## config.mk

```make
export PLATFORM = ihp-sg13g2
export DESIGN_NAME = regfile8_flat
export DESIGN_NICKNAME = d
export VERILOG_FILES = /design/src/rtl/regfile8_if.sv /design/src/rtl/regfile8.sv /design/src/flat_wrapper.sv
export SDC_FILE = /design/constraint.sdc
export NUM_CORES = 1
export LEC_CHECK = 0
export BUFFER_PORTS_ARGS = -buffer_cell sg13g2_buf_2
export CAP_MARGIN = 20
export CORE_MARGIN = 25
export CORE_UTILIZATION = 45
export CTS_CLUSTER_DIAMETER = 200
export DETAILED_ROUTE_END_ITERATION = 7
export PLACE_DENSITY_LB_ADDON = 0.25
export SLEW_MARGIN = 10
export SYNTH_ARGS = -nofsm -noshare
export SYNTH_HDL_FRONTEND = slang
export SYNTH_SLANG_ARGS = --single-unit
```

## constraint.sdc

```tcl
create_clock -name CLK -period 1.7 [get_ports CLK]
set_clock_uncertainty 0.15 [all_clocks]
set_input_delay 0.17 -clock CLK [delete_from_list [all_inputs] [get_ports CLK]]
set_output_delay 0.17 -clock CLK [all_outputs]
set_load 0.01 [all_outputs]
```

## src/rtl/regfile8_if.sv

```systemverilog
// rtl/regfile8_if.sv - write/read bus bundle for the eight-entry register file
interface regfile8_if #(parameter int WIDTH = 32);
  logic [7:0]       WE;
  logic [WIDTH-1:0] WD;
  logic [2:0]       RA1;
  logic [2:0]       RA2;
  logic             RE;
  logic [WIDTH-1:0] RD1;
  logic [WIDTH-1:0] RD2;
  logic             RVALID;
  logic             WERR;
  logic [7:0]       WCNT;

  modport master (
    output WE, WD, RA1, RA2, RE,
    input  RD1, RD2, RVALID, WERR, WCNT
  );

  modport slave (
    input  WE, WD, RA1, RA2, RE,
    output RD1, RD2, RVALID, WERR, WCNT
  );
endinterface

```

## src/rtl/regfile8.sv

```systemverilog
// rtl/regfile8.sv - eight-entry register file, one-hot write, two registered read ports
// Optional macro REGFILE8_BYPASS_EN forwards same-edge write data to the read ports.
module regfile8 #(
  parameter int WIDTH = 32
) (
  input logic       CLK,
  input logic       RSTn,
  regfile8_if.slave bus
);

  logic [WIDTH-1:0] regs [8];
  logic [WIDTH-1:0] rd1_q, rd2_q;
  logic             rvalid_q;
  logic             werr_q;
  logic [7:0]       wcnt_q;

  logic             we_any;
  logic             we_one_hot;
  logic             we_multi;
  logic [2:0]       wr_idx;
  logic [WIDTH-1:0] rd1_src, rd2_src;

  // A value with a single bit set becomes zero when ANDed with itself minus one.
  assign we_any     = (bus.WE != 8'd0);
  assign we_one_hot = we_any && ((bus.WE & (bus.WE - 8'd1)) == 8'd0);
  assign we_multi   = we_any && !we_one_hot;

  always_comb begin
    wr_idx = 3'd0;
    for (int i = 0; i < 8; i++) begin
      if (bus.WE[i]) wr_idx = 3'(i);
    end
  end

`ifdef REGFILE8_BYPASS_EN
  assign rd1_src = (we_one_hot && bus.WE[bus.RA1]) ? bus.WD : regs[bus.RA1];
  assign rd2_src = (we_one_hot && bus.WE[bus.RA2]) ? bus.WD : regs[bus.RA2];
`else
  assign rd1_src = regs[bus.RA1];
  assign rd2_src = regs[bus.RA2];
`endif

  always_ff @(posedge CLK) begin
    if (!RSTn) begin
      for (int i = 0; i < 8; i++) regs[i] <= '0;
      rd1_q    <= '0;
      rd2_q    <= '0;
      rvalid_q <= 1'b0;
      werr_q   <= 1'b0;
      wcnt_q   <= 8'd0;
    end else begin
      if (we_one_hot) begin
        regs[wr_idx] <= bus.WD;
        wcnt_q       <= wcnt_q + 8'd1;
      end
      if (we_multi) werr_q <= 1'b1;
      if (bus.RE) begin
        rd1_q    <= rd1_src;
        rd2_q    <= rd2_src;
        rvalid_q <= 1'b1;
      end else begin
        rvalid_q <= 1'b0;
      end
    end
  end

  assign bus.RD1    = rd1_q;
  assign bus.RD2    = rd2_q;
  assign bus.RVALID = rvalid_q;
  assign bus.WERR   = werr_q;
  assign bus.WCNT   = wcnt_q;

endmodule

```

## src/flat_wrapper.sv

```systemverilog
// flat-port wrapper written by rule: the top's interface ports become plain ports
module regfile8_flat 
#(
  parameter int WIDTH = 32
)
  (CLK, RSTn, bus_WE, bus_WD, bus_RA1, bus_RA2, bus_RE, bus_RD1, bus_RD2, bus_RVALID, bus_WERR, bus_WCNT);
  regfile8_if #(.WIDTH(WIDTH)) bus_i ();
  input logic CLK;
  input logic RSTn;
  input wire logic [$bits(bus_i.WE)-1:0] bus_WE;
  input wire logic [$bits(bus_i.WD)-1:0] bus_WD;
  input wire logic [$bits(bus_i.RA1)-1:0] bus_RA1;
  input wire logic [$bits(bus_i.RA2)-1:0] bus_RA2;
  input wire logic [$bits(bus_i.RE)-1:0] bus_RE;
  output wire logic [$bits(bus_i.RD1)-1:0] bus_RD1;
  output wire logic [$bits(bus_i.RD2)-1:0] bus_RD2;
  output wire logic [$bits(bus_i.RVALID)-1:0] bus_RVALID;
  output wire logic [$bits(bus_i.WERR)-1:0] bus_WERR;
  output wire logic [$bits(bus_i.WCNT)-1:0] bus_WCNT;
  assign bus_i.WE = bus_WE;
  assign bus_i.WD = bus_WD;
  assign bus_i.RA1 = bus_RA1;
  assign bus_i.RA2 = bus_RA2;
  assign bus_i.RE = bus_RE;
  assign bus_RD1 = bus_i.RD1;
  assign bus_RD2 = bus_i.RD2;
  assign bus_RVALID = bus_i.RVALID;
  assign bus_WERR = bus_i.WERR;
  assign bus_WCNT = bus_i.WCNT;
  regfile8 #(.WIDTH(WIDTH)) u_core (.CLK(CLK), .RSTn(RSTn), .bus(bus_i));
endmodule
```

== Word level (Yosys, flattened, before mapping) ==
Memories as Yosys holds them, arrays and structs flattened. A register that Yosys moved wholly into a read port is not among the register bits.
Cells that the tools add are included.
Storage, ports and cells
  flip-flop bits (word level): 10
  bits in writable memories: 256
  bits of input ports: 49
  output and inout port bits: 74
  word-level logic and storage cells: 30
  memories kept: 1
Operators by class
  $add $sub $neg: 2
  multiplexer cells: 15
  bitwise operators: 1
  reduce and logical (&&, ||, !) cells: 8
Memories
  u_core.regs: depth 8, width 32, read ports 2, clocked after Yosys merged registers in 2, write ports 8, line regfile8.sv:11  | logic [WIDTH-1:0] regs [8];
Operator list (count)
  $mux W32: 1
  $reduce_or A32 Y1: 1
  $mux W3: 5
  $add A8 B1 Y8 const B: 1
  $and A8 B8 Y8: 1
  $logic_not A8 Y1: 1
  $reduce_bool A8 Y1: 1
  $sub A8 B1 Y8 const B: 1
  $mux W1: 7
  $mux W2: 2
  $logic_not A1 Y1: 3
  $logic_and A1 B1 Y1: 2

== Depth between registers and ports, before layout ==
Gate-level depths: netlist of run 1.
  word-level depth: 9
  depth in mapped cells: 10
  gate-level depth less buffers: 5

== Least setup slack after synthesis of run 1 ==
No wires, ideal clock.
  path kind: input port to flip-flop
  start point: input bus_WE[7]
  end point: memory u_core.regs[2][21]
  setup time: 0.122 ns
  arrival time: 1.114 ns
  required time: 1.428 ns
  slack: 0.314 ns
  stages: 10
  path buffers: 5
  cell sequence: buf_16 a22oi_1 buf_4 nand2_2 buf_8 nor3_2 nor2b_2 buf_8 buf_16 mux2_1
RTL lines
  from (decl): line flat_wrapper.sv:10  | input wire logic [$bits(bus_i.WE)-1:0] bus_WE;
  to (decl): line regfile8.sv:11

==> flow_summary.json, run 1 <==
{
  "syn2layout_area_growth_pct": 18.7,
  "grt-ovfl-total": 0,
  "powerDensity_mw_per_mm2": 465,
  "drt_wl_total_um": 65600,
  "rows": 72,
  "netlist_area_sq_mm": 0.0338,
  "hold_path.class": "in2reg",
  "grt_setup_unrepaired": "false",
  "port_buffers": 122,
  "dieArea_sq_mm": 0.105,
  "p_leak_nw": 2410,
  "critPathMaxFanout": 7,
  "ys_seq_area_frac": 0.478,
  "arrival_ns": 1.36,
  "status": "completed",
  "die_y_um": 324,
  "nNetsFinal": 2292,
  "synth_top_area_frac": 0.478,
  "fmax_mhz": 769,
  "crit_type": "in2reg",
  "drv_fanout": 0,
  "grt_usage": 0.0801,
  "whs_path_depth": 3,
  "drv_slew": 0,
  "cts_tree": "done",
  "mostFrequentLayoutCells": "330 x dfrbpq_1, 330 x tiehi, 182 x buf_1",
  "r2r_setup_slack_ns": 0.43,
  "setup_viol": 0,
  "dp.final_hpwl_um": 50500,
  "hold_viol_final": 0,
  "synthCells": 1631,
  "remaining_drc_errors": 0,
  "maxSlewHeadroom": 0.903,
  "post_drt_via_cell_ratio": 5.92,
  "drive_gt1_frac": 0.132,
  "period_needed_ns": 1.30,
  "die_w_um": 324,
  "cts.path.max_buffers": 3,
  "diodes": 0,
  "pin_count": 123,
  "grt_pass1_wl_um": 101000,
  "r2r-start": "u_core.bus.WCNT[1]",
  "finalInstanceArea_sq_mm": 0.0401,
  "vias": 13300,
  "drt_iter0_drc": 557,
  "netlist_top_cells_area": "dfrbpq_1 48%, mux4_1 14%, mux2_1 6.9%",
  "cts.sinks": 330,
  "antenna_found_initial": 0,
  "drv_cap": 0,
  "r2r-end": "u_core.bus.WCNT[7]",
  "core_sq_mm": 0.0745,
  "hold_end": "u_core.bus.RD2[1]",
  "crit_path_end_kind": "flop",
  "worstPathRequired_ns": 1.76,
  "clkSlewWorstSetupHoldPaths_ns": 0.03,
  "grt_pass1_vias": 14000,
  "gp_congestion": 0.494,
  "drt_first_pass_iters": 5,
  "worstRegToRegCells": 5,
  "tapCellCount": 0,
  "netlist.top_cell.by_area": "dfrbpq_1",
  "wl_metal3_um": 28800,
  "cts_htree_levels": 3,
  "wl_metal4_um": 864,
  "post_cts_resized": 0,
  "period_share": 0.765,
  "cts-root-buf": "buf_8",
  "tightest_slew_ns": 0.243,
  "ant_nets": 0,
  "synth_cell_types": 38,
  "avgSynthCellArea_sq_um": 20.7,
  "synth_warnings": 1,
  "fin_hold_ws_ns": 0.0373,
  "ir_drop_v": 0.0169,
  "ys_ff_latch": 330,
  "hold_start": "bus_RE",
  "grt_max_degree": 9,
  "place_area_sq_mm": 0.0372,
  "setup_tns_ns": 0,
  "cts_buffers": 51,
  "start_kind": "input port",
  "wl_per_cell_um": 29.2,
  "wl_metal2_um": 35900,
  "clock_latency_ns": 0.33,
  "initial_utilization": 0.454
}
cell type report:
class,instances,area (sq um)
tie,330,2400
timing repair buffer,427,4360
fill,3958,34300
multi-input combinational,1099,14700
sequential,330,16200
inverter,4,21.8
clock buffer,58,2430
per-layer routing:
metal | vias up | share of wire | GRT usage
Metal2 | 6072 | 0.55 | 0.198
Metal5 | - | 0 | 0
Metal1 | 7082 | - | -
Metal3 | 144 | 0.44 | 0.129
Metal4 | 0 | 0.013 | 0.000119
cell usage after synthesis (all sizes together):
library cell / number
nand2b: 33
nand3: 67
a22oi: 2
nand2: 167
o21ai: 170
a221oi: 1
nor2: 8
nor2b: 65
dlygate4sd1: 1
dlygate4sd2: 2
or3: 8
inv: 4
nand4: 5
buf: 194
a21oi: 170
tiehi: 1
mux2: 128
nor4: 7
nand3b: 1
dfrbpq: 330
and2: 129
or2: 4
mux4: 128
and3: 2
xor2: 1
nor3: 2
and4: 1
timing repair:
item	CTS	global route
endpoints found under the setup margin	0	0
hold endpoints to repair	233	0
hold buffers	32	0
setup buffers	0	0
where the power goes:
part / switching (mW) / total (mW) / internal (mW)
Sequential: 0.0293 / 10.6 / 10.6
Clock: 2.39 / 6.94 / 4.55
Combinational: 0.548 / 1.09 / 0.541
Total: 2.97 / 18.7 / 15.7
metrics by stage:
stage,setup slack (ns),std cells,total power [mW],utilization
floorplan,0.314,1960,11.5,-
global placement,0.0931,2158,11.8,0.499
detailed placement,0.0530,2158,11.8,0.499
CTS,0.420,2248,18.7,0.539
global route,0.339,2248,19.1,0.539
finish,0.399,2248,18.7,0.539
how the worst max path moves through the flow:
stage,start,to,cells after the start
6_report,bus_WE[4],u_core.regs[2][2],8
5_1_grt,bus_WE[4],u_core.regs[2][2],8
4_1_cts,bus_WE[4],u_core.regs[2][2],8
3_5_place_dp,bus_WE[4],u_core.regs[2][2],8
3_3_place_gp,bus_WE[3],u_core.regs[0][25],8
2_1_floorplan,bus_WE[7],u_core.regs[2][21],10
critical path: stages:
cell     delay [ns]
buf_2          0.09
a22oi_1        0.14
nand2_2        0.17
nor3_2         0.15
nor2b_2        0.19
buf_4          0.17
buf_1          0.11
mux2_1         0.16
registers in the layout, summed over array words and instances, names as in the netlist:
name and cells:
u_core.bus.RD1 32, u_core.bus.WERR 1, u_core.bus.RD2 32, u_core.bus.WCNT 8, u_core.regs 256, u_core.bus.RVALID 1
logic make-up (layout without fill, tap and decap cells):
kind of cell	Yosys count	after routing	share of synthesized area
AOI/OAI and AO/OA	343	343	0.0923
DFF	330	330	0.478
buffers and inverters	201	489	0.0856
and+or+nand+nor	499	499	0.130
xor gates and xnor gates	1	1	0.000429
other	1	330	0.000215
muxes	256	256	0.213
(Power assumes the default switching activity.)
==> run 2, diff against run 1 <==
--- a/config.mk
+++ b/config.mk
@@ -5,6 +5,7 @@
 export SDC_FILE = /design/constraint.sdc
 export NUM_CORES = 1
 export LEC_CHECK = 0
+export ABC_AREA = 1
 export BUFFER_PORTS_ARGS = -buffer_cell sg13g2_buf_2
 export CAP_MARGIN = 20
 export CORE_MARGIN = 25
==> constraint.sdc (replaced) <==
create_clock -name CLK -period 1.35 [get_ports CLK]
set_clock_uncertainty 0.15 [all_clocks]
set_input_delay 0.135 -clock CLK [delete_from_list [all_inputs] [get_ports CLK]]
set_output_delay 0.135 -clock CLK [all_outputs]
set_load 0.01 [all_outputs]
==> run 2 against run 1 <==
Clock power increased by 26%; non-clock buffer count rose by 146; worst hold slack better by 0.012 ns; register-to-register slack got worse by 0.23 ns; core utilization grew 3.8 points; largest cell class unchanged; setup slack worse by 0.34 ns; critical endpoint is now u_core.regs[7][8]; first-iteration DRC count grew 99%; via count is 42% higher; die area up 0.29%; global-route usage grew 2.5 points; power increased by 29%.
==> flow_summary.json, run 2 <==
{
  "critPathMaxFanout": 6,
  "grt-ovfl-total": 0,
  "dieArea_sq_mm": 0.105,
  "layout_commonest_cell": "nand2_1",
  "pin_count": 123,
  "largest_reg_flops": 256,
  "nNetsFinal": 3157,
  "initial_utilization": 0.455,
  "synth_top_area_frac": 0.476,
  "place_area_sq_mm": 0.0400,
  "grt_pass1_vias": 18400,
  "period_needed_ns": 1.29,
  "cts_buffers": 51,
  "die_y_um": 325,
  "ys_seq_area_frac": 0.476,
  "grt_pass1_wl_um": 131000,
  "drive_gt1_frac": 0.133,
  "tightest_slew_ns": 0.293,
  "fill_cells": 4061,
  "avgSynthCellArea_sq_um": 14.0,
  "gp_congestion": 0.501,
  "rows": 72,
  "grt_setup_unrepaired": "false",
  "finalInstanceArea_sq_mm": 0.0430,
  "antenna_found_initial": 0,
  "fmax_mhz": 775,
  "synthCells": 2417,
  "die_w_um": 325,
  "drt_wl_total_um": 87500,
  "clock_latency_ns": 0.34,
  "hold_viol_final": 0,
  "netlist_top_cells_area": "dfrbpq_1 48%, nand2_1 12%, a21oi_1 8.6%",
  "dp.cells": 3019,
  "worstPathRequired_ns": 1.42,
  "drv_cap": 0,
  "synth_common_cells": "582 x nand2_1, 330 x dfrbpq_1, 323 x a21oi_1",
  "synth.most_common_cell": "nand2_1",
  "dp.final_hpwl_um": 68300,
  "clkSlewWorstSetupHoldPaths_ns": 0.03,
  "drt_first_pass_iters": 5,
  "port_buffers": 122,
  "ys.flop_type": "dfrbpq_1",
  "hold_path.class": "in2reg",
  "crit_path_end_kind": "flop",
  "final_cells": 3113,
  "synth_warnings": 1,
  "syn2layout_area_growth_pct": 26.8,
  "drv_fanout": 0,
  "cts.sinks": 330,
  "ir_drop_v": 0.0193,
  "post_drt_via_cell_ratio": 6.06,
  "cts.path.max_buffers": 3,
  "drt_iter0_drc": 1111,
  "netlist.top_cell.by_area": "dfrbpq_1",
  "status": "completed",
  "wl_per_cell_um": 28.1,
  "cts_tree": "done",
  "drv_slew": 0,
  "netlist_area_sq_mm": 0.0339,
  "start_kind": "input port",
  "vias": 18900,
  "diodes": 0,
  "arrival_ns": 1.36,
  "mostFrequentLayoutCells": "582 x nand2_1, 330 x dfrbpq_1, 330 x tiehi",
  "period_share": 0.956,
  "synth_cell_types": 24,
  "maxSlewHeadroom": 0.883,
  "top_register": "u_core.regs",
  "ys_ff_latch": 330,
  "core_sq_mm": 0.0746,
  "tapCellCount": 0,
  "cts-root-buf": "buf_8",
  "grt_usage": 0.105,
  "powerDensity_mw_per_mm2": 561,
  "cts_htree_levels": 3,
  "setup_viol": 0,
  "grt_max_degree": 9,
  "crit_type": "in2reg",
  "remaining_drc_errors": 0,
  "p_leak_nw": 2240,
  "ant_nets": 0
}
-- run 2: routing by layer --
metal	up-vias	routed length [um]	track usage
Metal5	-	33	0
Metal4	5	4600	0.00298
Metal3	742	40900	0.178
Metal2	8632	42000	0.247
Metal1	9485	-	-
-- run 2: layout make-up --
class | count | area [sq um] | share of cell area
Sequential cell | 330 | 16200 | 0.376
Multi-Input combinational cell | 1675 | 14400 | 0.335
Timing Repair Buffer | 573 | 6800 | 0.158
Clock buffer | 58 | 2430 | 0.0566
Tie cell | 330 | 2400 | 0.0557
Inverter | 147 | 802 | 0.0186
-- run 2: repair_timing --
action	in CTS	in global routing
hold buffers	34	0
setup buffers	0	2
endpoints found under the hold margin	258	0
gates resized for setup	0	2
endpoints found under the setup margin	0	9
-- run 2: logic make-up (layout without fill, tap and decap cells) --
kind of cell	after synthesis	in the layout	synth area share
AO/OA/AOI/OAI	644	644	0.172
buffers and inverters	411	778	0.0984
XOR/XNOR	1	1	0.000428
other	1	330	0.000214
AND/OR/NAND/NOR	1030	1030	0.252
flip-flops	330	330	0.476
-- run 2: final timing paths --
kind,start,slack (ns),cells after the start,to
setup / recovery,bus_WE[0],0.06,13,u_core.regs[7][8]
hold / removal,bus_RA2[1],0.05,4,u_core.bus.RD2[13]
setup reg to reg,u_core.bus.WCNT[0],0.20,7,u_core.bus.WCNT[6]
hold reg to reg,u_core.regs[4][24],0.14,2,u_core.regs[4][24]
-- run 2: where the power goes --
group / internal, mW / switching (mW) / total (mW)
combinational: 0.713 / 1.18 / 1.90
sequential: 13.4 / 0.0515 / 13.5
clock: 5.73 / 3.04 / 8.77
total: 19.8 / 4.27 / 24.1
-- run 2: worst max-delay path, cell delays in order --
cell	delay (ns)
buf_2	0.06
nor2_1	0.09
nand2_1	0.09
nand2_2	0.04
nand2_2	0.05
nor3_2	0.11
nand2_2	0.16
nor2b_2	0.10
buf_1	0.13
buf_8	0.11
buf_1	0.13
nand2_1	0.07
nand2_1	0.06
-- run 2: stage by stage --
step | hold WS, ns | worst slack (ns) | power [mW] | setup TNS [ns] | util
2_1_floorplan | 0.114 | -0.0377 | 14.5 | -4.07 | -
3_3_place_gp | 0.124 | -0.237 | 15.3 | -44.69 | 0.536
3_5_place_dp | 0.128 | -0.301 | 15.4 | -54.27 | 0.536
4_1_cts | 0.0149 | 0.0615 | 24.1 | 0 | 0.576
5_1_grt | 0.0340 | 0.0130 | 24.7 | 0 | 0.577
6_report | 0.0491 | 0.0589 | 24.1 | 0 | 0.577
==> run 3, diff against run 2 <==
--- a/config.mk
+++ b/config.mk
@@ -12,7 +12,7 @@
 export CORE_UTILIZATION = 45
 export CTS_CLUSTER_DIAMETER = 200
 export DETAILED_ROUTE_END_ITERATION = 7
-export PLACE_DENSITY_LB_ADDON = 0.25
+export PLACE_DENSITY = 0.75
 export SLEW_MARGIN = 10
 export SYNTH_ARGS = -nofsm -noshare
 export SYNTH_HDL_FRONTEND = slang
==> run 3 against run 2 <==
Clock-buffer cell count did not move; flip-flop and latch count did not move; via count rose by 2.2%; routed wire length rose by 0.44%; critical path depth fell by 5.
==> flow_summary.json, run 3 (synthesis gave the netlist of run 2 again) <==
{
  "status": "completed",
  "ant_nets": 0,
  "drv_slew": 0,
  "die_y_um": 325,
  "maxSlewHeadroom": 0.839,
  "place_ws_ns": -0.227,
  "wl_metal4_um": 6080,
  "drt_iter0_drc": 1326,
  "grt_usage": 0.106,
  "gp_congestion": 0.509,
  "pin_count": 123,
  "die_w_um": 325,
  "drt_first_pass_iters": 5,
  "diodes": 0,
  "grt-ovfl-total": 0,
  "clock_latency_ns": 0.34,
  "nNetsFinal": 3168,
  "hold_path.class": "in2reg",
  "wl_per_cell_um": 28.1,
  "crit_chain": "dlygate4sd3_1 > buf_2 > inv_1 > buf_8 > buf_4 > nand3_1 > nand2_1 > a21oi_1",
  "drv_cap": 0,
  "rows": 72,
  "start_kind": "input port",
  "worst_slack_ns": 0.0432,
  "cts-root-buf": "buf_8",
  "fmax_mhz": 765,
  "crit_path_end_kind": "flop",
  "hold_viol_final": 0,
  "top_register": "u_core.regs",
  "grt_pass1_vias": 18800,
  "wl_metal2_um": 41400,
  "worstPathRequired_ns": 1.41,
  "grt_pass1_wl_um": 133000,
  "powerDensity_mw_per_mm2": 559,
  "crit_path_top_delay_cell": "dlygate4sd3_1",
  "ir_drop_v": 0.0160,
  "grt_max_degree": 9,
  "cts.path.max_buffers": 3,
  "core_sq_mm": 0.0746,
  "layout_commonest_cell": "nand2_1",
  "period_needed_ns": 1.31,
  "clkSlewWorstSetupHoldPaths_ns": 0.03,
  "cts_htree_levels": 3,
  "vias": 19300,
  "drive_gt1_frac": 0.136,
  "initial_utilization": 0.455,
  "dp.final_hpwl_um": 68000,
  "cts.sinks": 330,
  "port_buffers": 122,
  "cts_buffers": 51,
  "tightest_slew_ns": 0.404,
  "fin_hold_ws_ns": 0.0783,
  "remaining_drc_errors": 0,
  "post-cts-setup-buffers": 0,
  "dieArea_sq_mm": 0.105,
  "cts_tree": "done",
  "place_area_sq_mm": 0.0402,
  "setup_tns_ns": 0,
  "drt_wl_total_um": 87900,
  "arrival_ns": 1.37,
  "period_share": 0.968,
  "critPathMaxFanout": 8,
  "finalInstanceArea_sq_mm": 0.0432,
  "mostFrequentLayoutCells": "582 x nand2_1, 330 x dfrbpq_1, 330 x tiehi",
  "largest_reg_flops": 256,
  "power_mw": 24.2,
  "final_cells": 3124,
  "dp.cells": 3030,
  "wl_metal3_um": 40100,
  "fill_cells": 3994,
  "syn2layout_area_growth_pct": 27.4,
  "drv_fanout": 0,
  "utilization": 0.580,
  "p_leak_nw": 2250,
  "critPathMaxStageDelay_ns": 0.36,
  "setup_viol": 0,
  "post_drt_via_cell_ratio": 6.17,
  "antenna_found_initial": 0,
  "crit_type": "in2reg",
  "tapCellCount": 0
}
run 3: cell types whose count changed in the layout (fill, tap and decap cells not counted):
cell / before / now
dlygate4sd3_1: 34 / 36
buf_8: 99 / 104
buf_16: 56 / 55
buf_4: 33 / 42
buf_2: 198 / 196
buf_1: 211 / 209
run 3: repair_timing:
| action | 4_1_cts | 5_1_grt |
|---|---|---|
| hold endpoints to repair | 264 | 0 |
| hold buffers | 36 | 0 |
| resized for setup | 0 | 2 |
| endpoints found under the setup margin | 0 | 2 |
run 3: area by class of cell:
cell class	count	area, sq um	share of cell area
flip-flops and latches	330	16200	0.374
multi-input cells	1675	14400	0.334
repair buffers	584	7010	0.162
clock buffers	58	2430	0.0563
tie cells	330	2400	0.0554
inverters	147	802	0.0185
run 3: worst paths after layout:
path | start | slack (ns) | to | depth (start not counted)
setup / recovery | bus_RA2[1] | 0.04 | u_core.bus.RD2[21] | 8
hold / removal | bus_RA1[1] | 0.08 | u_core.bus.RD1[12] | 4
setup reg to reg | u_core.bus.WCNT[0] | 0.14 | u_core.bus.WCNT[6] | 7
hold reg to reg | u_core.regs[4][7] | 0.14 | u_core.regs[4][7] | 2
run 3: layer usage:
metal   track usage  vias up  part of all wire
Metal1            -     9522                 -
Metal4      0.00579       25             0.069
Metal3        0.176      985              0.46
Metal5            0        -            0.0032
Metal2        0.248     8753              0.47
run 3: power breakdown:
group          total, mW  switching (mW)  internal [mW]
Clock               8.80            3.07           5.73
Sequential          13.5          0.0510           13.4
Combinational       1.91            1.19          0.723
Total               24.2            4.31           19.9
run 3: critical path: cells and delay by family:
family          cells  cell delay (ns)
compound gates      1             0.06
buf+inv             5             1.00
simple gates        2             0.18
